===== config.mk =====
export PLATFORM = asap7
export DESIGN_NAME = ram_rd_stream
export DESIGN_NICKNAME = d
export VERILOG_FILES = /design/src/rtl/ram_rd_stream.sv
export SDC_FILE = /design/constraint.sdc
export NUM_CORES = 1
export LEC_CHECK = 0
export BUFFER_PORTS_ARGS = -buffer_cell BUFx2_ASAP7_75t_R
export CAP_MARGIN = 20
export CORE_ASPECT_RATIO = 1.25
export CORE_MARGIN = 1
export CORE_UTILIZATION = 55
export CORNER = BC
export CTS_BUF_LIST = BUFx16f_ASAP7_75t_R
export DETAILED_ROUTE_END_ITERATION = 7
export HOLD_SLACK_MARGIN = 15.0
export PLACE_DENSITY = 0.79
export SLEW_MARGIN = 20
export SYNTH_ARGS = -nofsm -noshare
export SYNTH_HDL_FRONTEND = slang
export SYNTH_SLANG_ARGS = --single-unit

===== constraint.sdc =====
# times in ps, capacitances in fF
create_clock -name clk -period 420 [get_ports clk]
set_clock_uncertainty 5 [all_clocks]
set_input_delay 63 -clock clk [delete_from_list [all_inputs] [get_ports clk]]
set_output_delay 63 -clock clk [all_outputs]
set_load 2 [all_outputs]

===== src/rtl/ram_rd_stream.sv =====
// ram_rd_stream: reads a burst of consecutive RAM words and presents them
// on a valid/ready stream through a small first-word-fall-through FIFO.
// Requests are throttled so that words already in the FIFO plus reads still
// in the two-cycle RAM pipeline never exceed FIFO_DEPTH. This means a stalled
// consumer can never cause an overflow.
//
// Ports:
//   clk, rst_n          clock (rising edge), synchronous active-low reset
//   cfg_start           one-cycle burst request, honoured only while idle
//   cfg_base_addr       first RAM address of the burst
//   cfg_len             number of words, 0..2^ADDR_WIDTH
//   busy, done          burst in progress / one-cycle completion pulse
//   ram_read_req/addr   RAM read port; ram_read_data returns 2 cycles later
//   m_valid/ready/data  output stream, m_last marks the final burst word

module ram_rd_stream #(
  parameter int DATA_WIDTH = 10,
  parameter int ADDR_WIDTH = 12,
  parameter int FIFO_DEPTH = 4
) (
  input  logic                  clk,
  input  logic                  rst_n,
  input  logic                  cfg_start,
  input  logic [ADDR_WIDTH-1:0] cfg_base_addr,
  input  logic [ADDR_WIDTH:0]   cfg_len,
  output logic                  busy,
  output logic                  done,
  output logic                  ram_read_req,
  output logic [ADDR_WIDTH-1:0] ram_read_addr,
  input  logic [DATA_WIDTH-1:0] ram_read_data,
  output logic                  m_valid,
  input  logic                  m_ready,
  output logic [DATA_WIDTH-1:0] m_data,
  output logic                  m_last
);

  localparam int LEN_W = ADDR_WIDTH + 1;
  localparam int PTR_W = (FIFO_DEPTH > 1) ? $clog2(FIFO_DEPTH) : 1;
  localparam int CNT_W = $clog2(FIFO_DEPTH + 1);
  localparam int OCC_W = CNT_W + 2;

  typedef enum logic [1:0] {
    IDLE   = 2'd0,
    RUN    = 2'd1,
    DRAIN  = 2'd2,
    FINISH = 2'd3
  } state_t;

  state_t                state, state_nxt;
  logic [ADDR_WIDTH-1:0] base;
  logic [LEN_W-1:0]      len, issued, remaining;
  logic [1:0]            vld_pipe, last_pipe;
  logic [1:0]            inflight;
  logic [OCC_W-1:0]      occupancy;
  logic                  issue, issue_last, push, pop;

  logic [DATA_WIDTH:0]   fifo_mem [FIFO_DEPTH];
  logic [DATA_WIDTH:0]   head;
  logic [PTR_W-1:0]      wr_ptr, rd_ptr;
  logic [CNT_W-1:0]      fifo_count;

  // Pointer advance with wrap, valid for non power-of-two depths too.
  function automatic logic [PTR_W-1:0] ptr_inc(input logic [PTR_W-1:0] p);
    return (p == PTR_W'(FIFO_DEPTH - 1)) ? {PTR_W{1'b0}} : p + PTR_W'(1);
  endfunction

  assign remaining  = len - issued;
  assign inflight   = {1'b0, vld_pipe[0]} + {1'b0, vld_pipe[1]};
  assign occupancy  = OCC_W'(fifo_count) + OCC_W'(inflight);
  // No credit for a same-cycle pop: the request decision uses registered state only.
  assign issue      = (state == RUN) && (remaining != {LEN_W{1'b0}}) &&
                      (occupancy < OCC_W'(FIFO_DEPTH));
  assign issue_last = issue && (remaining == LEN_W'(1));
  assign push       = vld_pipe[1];
  assign pop        = m_valid && m_ready;
  assign head       = fifo_mem[rd_ptr];

  // Burst state register.
  always_ff @(posedge clk) begin
    if (!rst_n) begin
      state <= IDLE;
    end else begin
      state <= state_nxt;
    end
  end

  // Next-state decode.
  always_comb begin
    state_nxt = state;
    case (state)
      IDLE: begin
        if (cfg_start) begin
          state_nxt = (cfg_len != {LEN_W{1'b0}}) ? RUN : FINISH;
        end else begin
          state_nxt = IDLE;
        end
      end
      RUN: begin
        if (issue_last) begin
          state_nxt = DRAIN;
        end else begin
          state_nxt = RUN;
        end
      end
      DRAIN: begin
        if (pop && m_last) begin
          state_nxt = FINISH;
        end else begin
          state_nxt = DRAIN;
        end
      end
      FINISH:  state_nxt = IDLE;
      default: state_nxt = IDLE;
    endcase
  end

  // Status, RAM port and stream head outputs, all decoded from registers.
  always_comb begin
    busy          = (state == RUN) || (state == DRAIN);
    done          = (state == FINISH);
    ram_read_req  = issue;
    ram_read_addr = base + issued[ADDR_WIDTH-1:0];
    m_valid       = (fifo_count != {CNT_W{1'b0}});
    // An empty FIFO shows zeros so stale entries never leak after reset.
    if (m_valid) begin
      m_data = head[DATA_WIDTH-1:0];
      m_last = head[DATA_WIDTH];
    end else begin
      m_data = {DATA_WIDTH{1'b0}};
      m_last = 1'b0;
    end
  end

  // Burst parameters and issued-word counter.
  always_ff @(posedge clk) begin
    if (!rst_n) begin
      base   <= {ADDR_WIDTH{1'b0}};
      len    <= {LEN_W{1'b0}};
      issued <= {LEN_W{1'b0}};
    end else if ((state == IDLE) && cfg_start) begin
      base   <= cfg_base_addr;
      len    <= cfg_len;
      issued <= {LEN_W{1'b0}};
    end else if (issue) begin
      issued <= issued + LEN_W'(1);
    end
  end

  // Two-stage valid/last pipeline aligned with the RAM read latency.
  always_ff @(posedge clk) begin
    if (!rst_n) begin
      vld_pipe  <= 2'b00;
      last_pipe <= 2'b00;
    end else begin
      vld_pipe  <= {vld_pipe[0], issue};
      last_pipe <= {last_pipe[0], issue_last};
    end
  end

  // FIFO storage; contents need no reset because the count gates visibility.
  always_ff @(posedge clk) begin
    if (push) begin
      fifo_mem[wr_ptr] <= {last_pipe[1], ram_read_data};
    end
  end

  // FIFO pointers and occupancy count.
  always_ff @(posedge clk) begin
    if (!rst_n) begin
      wr_ptr     <= {PTR_W{1'b0}};
      rd_ptr     <= {PTR_W{1'b0}};
      fifo_count <= {CNT_W{1'b0}};
    end else begin
      if (push) begin
        wr_ptr <= ptr_inc(wr_ptr);
      end
      if (pop) begin
        rd_ptr <= ptr_inc(rd_ptr);
      end
      case ({push, pop})
        2'b10:   fifo_count <= fifo_count + CNT_W'(1);
        2'b01:   fifo_count <= fifo_count - CNT_W'(1);
        default: fifo_count <= fifo_count;
      endcase
    end
  end

  ram_rd_stream_chk #(
    .CNT_W      (CNT_W),
    .FIFO_DEPTH (FIFO_DEPTH)
  ) u_chk (
    .clk   (clk),
    .rst_n (rst_n),
    .push  (push),
    .count (fifo_count)
  );

endmodule

// ram_rd_stream_chk: simulation checks for ram_rd_stream.
// Ports: clk, rst_n, push (FIFO write strobe), count (FIFO occupancy).
module ram_rd_stream_chk #(
  parameter int CNT_W      = 3,
  parameter int FIFO_DEPTH = 4
) (
  input logic             clk,
  input logic             rst_n,
  input logic             push,
  input logic [CNT_W-1:0] count
);

  a_no_overflow: assert property (@(posedge clk) disable iff (!rst_n)
    !(push && (count == CNT_W'(FIFO_DEPTH))))
    else $error("ram_rd_stream FIFO written while full");

endmodule


==> flow_metrics.tcl, run 1 <==
set metrics [dict create \
    route.m4.wl_um 121 \
    synth_largest_area_cell "DFFHQNx1" \
    r2r_start "issued[0]" \
    hold_buffers 0 \
    crit_arrival_ps 365 \
    r2r-end "issued[9]" \
    routed_via_density 7.006 \
    period_share_pct 103.1 \
    max_freq_ghz 2.310 \
    hold_viol 0 \
    crit_fanout 2 \
    place_inst 788 \
    total_power_mw 1.155 \
    ys_ff_latch 97 \
    post_dp_cell_area_um2 88.82 \
    critPathCaptureType "output port" \
    cpMostUsedCell "FAx1" \
    grt_pass1_wl_um 2417 \
    synthToLayoutAreaGrowth_pct 12.23 \
    drt_iter0_markers 104 \
    violations "negative setup slack" \
    fin_area_um2 93.95 \
    wl_per_cell_um 1.816 \
    die_h_um 15.79 \
    rsz0062_at_grt "true" \
    reg2reg_slack_ps 60 \
    status "finished, violations left" \
    synth_common_cells "DFFHQNx1 (97), INVx1 (75), NAND2x1 (73)" \
    slew_viol_final 0 \
    reg2regPathDepth 13 \
    dr.pass1.iters 3 \
    die_w_um 13.04 \
    final_antenna_net_count 0 \
    setup_viol 2 \
    cellLeakagePower_nw 62.95 \
    overflow 0 \
    critPathSlowestCell "DFFHQNx1" \
    rows 50 \
    drive_above_1_share_pct 39.72 \
    start_util_pct 56.57 \
    hold_ws_ps 36.38 \
    htree_num_levels 3 \
    critical-path-max-stage-delay_ps 41 \
    tns_ps -25.92 \
    timing.critical_path.cells "NOR2x1 > FAx1 > INVx1 > FAx1 > INVx1 > FAx1 > INVx1 > FAx1 > INVx1 > FAx1 > MAJx2 > MAJx2 > MAJx2 > MAJx2 > XNOR2x2 > BUFx3" \
    ir_drop_mv 8.408 \
    fin_crit_ps 433.0 \
    fin_nets 755 \
    max_cap_violations 0 \
    tightest_slew_ps 154.4 \
    synth.avg_cell_area_um2 0.1276 \
    async_flop_share_pct 0 \
    crit_start "base[0]" \
    instances_no_fill 815 \
    dp_hpwl_um 1085 \
    p_per_area_nw_per_um2 12290 \
    ys_types 42 \
    drc 0 \
    route.m3.wl_um 795 \
    setup_ws_ps -12.97 \
    syn_nets 701 \
    finalWirelength_um 1480 \
    relSlewSlack_pct 51.76 \
    yosysWarnings 1 \
    cts_tree "done" \
    crit_end "ram_read_addr[10]" \
    synth_ff_type "DFFHQNx1" \
    numCtsBuffers 9 \
    clockBufferDepth 2 \
    fp.dieArea_um2 205.9 \
    cts.sinks 97 \
    diodes 0 \
    synth_area_leaders "DFFHQNx1 (34%), OA211x2 (7.7%), NAND2x1 (7.6%)" \
    clkLatencyLatePin_ps 40 \
    synth.most_common_cell "DFFHQNx1" \
    cts_root_buf "BUFx16f" \
    track_usage_pct 8.890 \
    io-pin-count 66 \
    grt_max_degree 42 \
    vias 5710 \
    wl_m2_um 532 \
    port_buffers 65 \
    worst_hold_path_type "in -> reg" \
    clk_pin_slew_ps 12 \
    syn_area_um2 83.72 \
    worst_setup_path_start_kind "flip-flop" \
    grt_pass1_vias 5509 \
    synthCells 656 \
    ys_seq_area_share_pct 33.79 \
    place_congestion 0.5746 \
    synth_top_area_share_pct 33.79 \
    fp.coreArea_um2 148.0 \
    cp.required_ps 352 \
    crit_type "reg -> out" \
]
-- report_power, final --
part	internal, mW	switching [mW]	total, mW
sequential	0.405	0.0425	0.447
clock	0.209	0.161	0.370
combinational	0.189	0.148	0.338
-- cells by family after synthesis --
| group | synth area share (%) |
|---|---|
| adders and majority gates | 3.814 |
| xor gates and xnor gates | 8.272 |
| and+or+nand+nor | 22.10 |
| AOI/OAI and AO/OA | 24.10 |
| buffers and inverters | 7.924 |
| DFF | 33.79 |
-- metal layers --
| metal | vias up | track usage (%) | share of wire [%] |
|---|---|---|---|
| M7 | - | 0 | 0 |
| M6 | 0 | 0 | 0 |
| M5 | 0 | 2.027 | 2.1 |
| M4 | 26 | 3.066 | 8.2 |
| M3 | 245 | 19.60 | 54 |
| M2 | 3114 | 18.26 | 36 |
| M1 | 2325 | - | - |
-- layout make-up --
| class | count | area, um^2 |
|---|---|---|
| tap | 100 | 2.916 |
| multi-input combinational | 442 | 48.86 |
| inverter | 77 | 3.412 |
| clock buffer | 9 | 2.887 |
| sequential | 97 | 28.29 |
| timing repair buffer | 83 | 6.415 |
| clock inverter | 7 | 1.181 |
| fill | 739 | 54.03 |
-- per-stage QoR --
step | setup WS [ps] | util [%]
final | -12.97 | 63.49
after global routing | -30.33 | 63.49
after CTS | -19.60 | 63.18
after detailed placement | 18.83 | 60.02
after global placement | 22.17 | 60.02
after floorplan | 32.68 | -
-- critical path, delay by kind of cell, from the launching register on --
family | cells | cell delay [ps]
DFF | 1 | 41
and+or+nand+nor | 1 | 14
adders and majority gates | 9 | 179
xor gates and xnor gates | 1 | 24
buffers and inverters | 5 | 64
-- flip-flops by register name, indices dropped and copies added (netlist names), named ones only --
signal      count
fifo_mem       44
issued         13
len            13
base           12
fifo_count      3
last_pipe       2
rd_ptr          2
state           2
vld_pipe        2
wr_ptr          2
-- layout by cell type, fill, tap and decap left out, types with 4 or more instances in the layout --
cell and n:
AO21x1 42, OA211x2 55, NAND2x1 73, MAJx2 15, BUFx16f 9, XOR2x2 15, BUFx3 20, DFFHQNx1 97
OAI21x1 16, AOI21x1 4, NOR2x1 34, AND4x1 9, FAx1 6, OR4x1 7, OR2x2 7, XNOR2x2 26
INVx1 75, AO22x1 7, OR3x1 24, AND2x2 20, OA21x2 33, BUFx2 62, AND3x1 17
-- repair_timing --
item	CTS	global route
gates resized for setup	3	1
setup endpoints to repair	3	4
setup buffers	6	5
pin swaps	8	5
-- worst min-delay path by stage --
stage / startpoint / endpoint / slack (ps) / cells past startpoint
floorplan: last_pipe[0] / last_pipe[1] / 36 / 2
global placement: last_pipe[0] / last_pipe[1] / 36 / 2
detailed placement: last_pipe[0] / last_pipe[1] / 37 / 2
CTS: ram_read_data[0] / fifo_mem[0][0] / 35 / 2
global route: ram_read_data[7] / fifo_mem[1][7] / 34 / 2
finish: ram_read_data[1] / fifo_mem[0][1] / 36 / 2
Note: power is estimated with default switching activity, not from simulation.
==> inputs of run 2 (changes only) <==
--- a/config.mk
+++ b/config.mk
@@ -9,12 +9,13 @@
 export CAP_MARGIN = 20
 export CORE_ASPECT_RATIO = 1.25
 export CORE_MARGIN = 1
-export CORE_UTILIZATION = 55
+export CORE_UTILIZATION = 54
 export CORNER = BC
 export CTS_BUF_LIST = BUFx16f_ASAP7_75t_R
 export DETAILED_ROUTE_END_ITERATION = 7
 export HOLD_SLACK_MARGIN = 15.0
-export PLACE_DENSITY = 0.79
+export PLACE_DENSITY = 0.81
+export SETUP_SLACK_MARGIN = 30.0
 export SLEW_MARGIN = 20
 export SYNTH_ARGS = -nofsm -noshare
 export SYNTH_HDL_FRONTEND = slang
==> constraint.sdc (replaced) <==
# times in ps, capacitances in fF
create_clock -name clk -period 381 [get_ports clk]
set_clock_uncertainty 5 [all_clocks]
set_input_delay 57.15 -clock clk [delete_from_list [all_inputs] [get_ports clk]]
set_output_delay 57.15 -clock clk [all_outputs]
set_load 2 [all_outputs]
==> run 2 against run 1 <==
  * The flow still finishes with violations (negative setup slack)
  * Utilization down 1.0 points
  * Worst hold slack worse by 6.1 ps
  * First-iteration DRC count up 35%
  * Register-to-register slack worse by 16 ps
  * Sequential cell count unchanged
  * Global-route usage up 0.15 points
  * Routed wire length up 2.7%
  * Critical path type unchanged
  * Final area up 1.3%
  * Power up 13%
  * Clock-buffer cell count up 2
  * Highest routed layer unchanged
  * Non-clock buffer count up 11
  * Sequential share of layout area down 0.38 points
==> flow_metrics.tcl, run 2 (same netlist as run 1, synthesis figures left out) <==
set metrics [dict create \
    tns_ps -132.3 \
    worst_setup_path_start_kind "flip-flop" \
    rsz0062_at_grt "true" \
    top_regs "fifo_mem (44), issued (13), len (13)" \
    use_m4_pct 2.827 \
    worst_hold_path_type "in -> reg" \
    relSlewSlack_pct 50.90 \
    drt_iter0_markers 140 \
    critPathCaptureType "output port" \
    place_congestion 0.5563 \
    regMostFlops "fifo_mem" \
    io-pin-count 66 \
    clkLatencyLatePin_ps 40 \
    max_cap_violations 0 \
    dr.pass1.iters 4 \
    clk_pin_slew_ps 11 \
    die_h_um 15.92 \
    final_antenna_net_count 0 \
    largest_register_ffs 44 \
    max_freq_ghz 2.362 \
    final_util_pct 62.46 \
    cts.sinks 97 \
    hp-start "ram_read_data[0]" \
    vias 5805 \
    final_common_cell "DFFHQNx1" \
    cellLeakagePower_nw 64.81 \
    crit_start "issued[0]" \
    crit_fanout 2 \
    drive_above_1_share_pct 41.32 \
    diodes 0 \
    layout_common_cells "DFFHQNx1 (96), INVx1 (74), NAND2x1 (72)" \
    drc 0 \
    violations "negative setup slack" \
    die_w_um 13.14 \
    cts_root_buf "BUFx16f" \
    crit_arrival_ps 361 \
    rows 51 \
    dp_hpwl_um 1133 \
    cts_tree "done" \
    clockBufferDepth 2 \
    grt_most_used_layer "M3" \
    status "finished, violations left" \
    cpMostUsedCell "MAJx2" \
    hold_ws_ps 30.31 \
    p_per_area_nw_per_um2 13740 \
    r2r_start "issued[0]" \
    critPathSlowestCell "DFFHQNx1" \
    reg2reg_slack_ps 43 \
    setup_ws_ps -42.41 \
    track_usage_pct 9.035 \
    grt_max_degree 42 \
    gr-usage-m2_pct 17.57 \
    fp.dieArea_um2 209.1 \
    tightest_slew_ps 157.1 \
    hold_end "fifo_mem[2][0]" \
    htree_num_levels 3 \
    fp.coreArea_um2 152.4 \
    start_util_pct 54.92 \
    reg2regPathDepth 15 \
    cp.required_ps 319 \
    whs_path_depth 2 \
    ir_drop_mv 6.807 \
    critical-path-max-stage-delay_ps 45 \
    fin_crit_ps 423.4 \
    grtUsagem3_pct 20.86 \
    synthToLayoutAreaGrowth_pct 13.72 \
    grt_pass1_vias 5636 \
    grt_pass1_wl_um 2509 \
    routed_via_density 7.011 \
    numCtsBuffers 9 \
    fin_nets 766 \
    crit_type "reg -> out" \
    finalWirelength_um 1520 \
    timing.critical_path.cells "NOR2x2 > FAx1 > INVx1 > FAx1 > INVx1 > FAx1 > INVx1 > FAx1 > MAJx2 > MAJx2 > MAJx2 > MAJx2 > MAJx2 > MAJx2 > XNOR2x2 > BUFx3" \
    wl_per_cell_um 1.836 \
    slew_viol_final 0 \
    hold_viol 0 \
    overflow 0 \
    port_buffers 65 \
    setup_viol 6 \
    period_share_pct 111.1 \
    r2r-end "issued[0]" \
]
[run 2: worst max-delay path by stage]
stage	slack, ps	to
2_1_floorplan	9	ram_read_addr[11]
6_report	-42	ram_read_addr[11]
4_1_cts	-47	ram_read_addr[11]
5_1_grt	-59	ram_read_addr[10]
3_5_place_dp	-7	ram_read_addr[10]
3_3_place_gp	-3	ram_read_addr[10]
[run 2: through the flow]
stage	power, mW	setup slack [ps]	cells	area (um^2)
after detailed placement	0.8746	-6.575	801	89.93
after CTS	1.312	-47.40	825	94.89
after floorplan	0.8162	9.060	656	83.86
after global routing	1.342	-58.71	828	95.21
after global placement	0.8688	-3.194	801	89.93
final	1.308	-42.41	828	95.21
[run 2: cell type report]
cell class              count  area (um^2)
clock buffers              11        3.528
clock inverters             5       0.3937
fillers                   771        57.23
inverters                  77        3.455
multi-input cells         442        48.99
flip-flops and latches     97        28.30
well taps                 102        2.974
repair buffers             94        7.567
[run 2: power by group]
part	leakage [nW]	switching (mW)	internal, mW	total (mW)
Combinational	45.2	0.167	0.214	0.381
Sequential	15.8	0.0463	0.446	0.493
Clock	3.87	0.166	0.268	0.434
[run 2: per-layer routing]
layer | part of all wire, % | wire [um] | up-vias
M7 | 0 | 0 | -
M3 | 55 | 835 | 272
M4 | 7.2 | 110 | 42
M6 | 0 | 0 | 0
M5 | 2.3 | 35 | 0
M1 | - | - | 2346
M2 | 35 | 538 | 3145
[run 2: worst max-delay path, delay by kind of cell, from the launching register on]
kind                     cells  cell delay [ps]
XOR/XNOR                     1               24
buffers and inverters        4               49
adder cells (fa/ha/maj)     10              189
flip-flops                   1               45
AND/OR/NAND/NOR              1               12
[run 2: repair_timing]
action	4_1_cts	5_1_grt
pin swaps	10	6
hold buffers	0	0
setup endpoints to repair	15	11
resized for setup	15	0
setup buffers	8	3
==> inputs of run 3 (changes only) <==
--- a/config.mk
+++ b/config.mk
@@ -8,13 +8,13 @@
 export BUFFER_PORTS_ARGS = -buffer_cell BUFx2_ASAP7_75t_R
 export CAP_MARGIN = 20
 export CORE_ASPECT_RATIO = 1.25
-export CORE_MARGIN = 1
-export CORE_UTILIZATION = 54
+export CORE_UTILIZATION = 55
 export CORNER = BC
 export CTS_BUF_LIST = BUFx16f_ASAP7_75t_R
 export DETAILED_ROUTE_END_ITERATION = 7
 export HOLD_SLACK_MARGIN = 15.0
-export PLACE_DENSITY = 0.81
+export MAX_ROUTING_LAYER = M5
+export PLACE_DENSITY = 0.79
 export SETUP_SLACK_MARGIN = 30.0
 export SLEW_MARGIN = 20
 export SYNTH_ARGS = -nofsm -noshare
==> constraint.sdc (replaced) <==
# times in ps, capacitances in fF
create_clock -name clk -period 405 [get_ports clk]
set_clock_uncertainty 5 [all_clocks]
set_input_delay 60.75 -clock clk [delete_from_list [all_inputs] [get_ports clk]]
set_output_delay 60.75 -clock clk [all_outputs]
set_load 2 [all_outputs]
==> run 3 against run 2 <==
  * The flow still finishes with violations (negative setup slack)
  * Final area down 1.3%
  * Sequential cell count unchanged
  * Utilization up 1.0 points
  * Routed wire length down 1.1%
  * Final cell count down 1.2%
  * Setup slack better by 23 ps
  * Global-route usage up 2.9 points
  * Sequential power down 6.1%
==> flow_metrics.tcl, run 3 (same netlist as run 1, synthesis figures left out) <==
set metrics [dict create \
    status "finished, violations left" \
    violations "negative setup slack" \
    tightest_slew_ps 147.3 \
    clk_pin_slew_ps 11 \
    drive_above_1_share_pct 40.81 \
    synthToLayoutAreaGrowth_pct 12.24 \
    p_per_area_nw_per_um2 12630 \
    reg2reg_slack_ps 58 \
    crit_fanout 2 \
    overflow 0 \
    route.m4.wl_um 97 \
    r2r-end "issued[9]" \
    relSlewSlack_pct 53.98 \
    max_cap_violations 0 \
    drc 0 \
    top_regs "fifo_mem (44), issued (13), len (13)" \
    vias 5724 \
    diodes 0 \
    hold_end "fifo_mem[0][0]" \
    slew_viol_final 0 \
    dp_hpwl_um 1105 \
    crit_start "issued[0]" \
    total_power_mw 1.186 \
    grt_max_degree 53 \
    hold_buffers 0 \
    final_antenna_net_count 0 \
    wl_m2_um 561 \
    dr.pass1.iters 4 \
    io-pin-count 66 \
    cp.required_ps 339 \
    grt_pass1_wl_um 2490 \
    final_common_cell "DFFHQNx1" \
    htree_num_levels 3 \
    critPathCaptureType "output port" \
    crit_arrival_ps 359 \
    numCtsBuffers 9 \
    clkLatencyLatePin_ps 39 \
    cts_tree "done" \
    die_h_um 15.79 \
    rsz0062_at_grt "true" \
    r2r_start "issued[0]" \
    whs_path_depth 2 \
    drt_iter0_markers 149 \
    maxUsedRoutingLayer "M5" \
    rows 50 \
    finalWirelength_um 1504 \
    routed_via_density 6.998 \
    clockBufferDepth 2 \
    start_util_pct 56.57 \
    fin_crit_ps 424.7 \
    place_inst 790 \
    fin_area_um2 93.97 \
    cts.sinks 97 \
    cts_root_buf "BUFx16f" \
    setup_viol 3 \
    worst_hold_path_type "in -> reg" \
    layout_common_cells "DFFHQNx1 (96), INVx1 (73), NAND2x1 (72)" \
    ir_drop_mv 7.418 \
    die_w_um 13.04 \
    port_buffers 65 \
    worst_setup_path_start_kind "flip-flop" \
    cellLeakagePower_nw 63.38 \
    track_usage_pct 11.92 \
    fin_nets 759 \
    setup_ws_ps -19.69 \
    post_dp_cell_area_um2 89.08 \
    crit_type "reg -> out" \
    max_freq_ghz 2.355 \
    hold_viol 0 \
    tns_ps -46.34 \
    final_util_pct 63.50 \
    wl_per_cell_um 1.839 \
    hold_ws_ps 34.53 \
    route.m3.wl_um 794 \
    regMostFlops "fifo_mem" \
    grt_pass1_vias 5718 \
    largest_register_ffs 44 \
    reg2regPathDepth 14 \
    place_congestion 0.5983 \
    period_share_pct 104.9 \
    dp_slack_ps 12.27 \
    instances_no_fill 818 \
    fp.coreArea_um2 148.0 \
    fp.dieArea_um2 205.9 \
    hp-start "ram_read_data[0]" \
]
[run 3: changes by cell type in the layout (fill, tap and decap cells not counted), sizes merged]
cell  before  now
INV       82   83
BUF      105   96
[run 3: layout make-up]
cell class / instances / area [um^2]
fill: 760 / 54.02
multi-input combinational: 442 / 48.99
sequential: 97 / 28.30
timing repair buffer: 87 / 6.867
inverter: 77 / 3.455
tap: 100 / 2.916
clock buffer: 9 / 2.887
clock inverter: 6 / 0.5540
[run 3: critical path, stage by stage (launching register included)]
cell and delay [ps]:
DFFHQNx1 44, NOR2x2 12, FAx1 16, INVx1 12, FAx1 16, INVx1 12, FAx1 16, INVx1 12
FAx1 24, INVx1 14, FAx1 22, MAJx2 24, MAJx2 19, MAJx2 19, MAJx2 18, XNOR2x2 24
BUFx3 14
[run 3: what timing repair did]
item | in CTS | in global routing
resized for setup | 13 | 0
setup buffers | 11 | 2
endpoints found under the setup margin | 6 | 6
pin swaps | 13 | 8
[run 3: worst max path at each step]
stage                         to  slack [ps]  cells past startpoint
3_5_place_dp   ram_read_addr[10]          12                     16
2_1_floorplan  ram_read_addr[11]          29                     15
3_3_place_gp   ram_read_addr[10]          13                     16
5_1_grt        ram_read_addr[10]         -40                     16
4_1_cts        ram_read_addr[11]         -29                     16
6_report       ram_read_addr[10]         -20                     16
[run 3: where the power goes]
group | switching, mW | internal [mW] | leakage, nW
Sequential | 0.0433 | 0.420 | 15.8
Clock | 0.154 | 0.212 | 3.36
Combinational | 0.157 | 0.201 | 44.2
Total | 0.354 | 0.832 | 63.4
[run 3: per-layer routing]
metal | track usage [%] | vias to the layer above
M1 | - | 2332
M2 | 19.58 | 3087
M3 | 19.80 | 256
M4 | 1.887 | 49
M5 | 3.100 | 0
M6 | - | 0
M7 | - | -
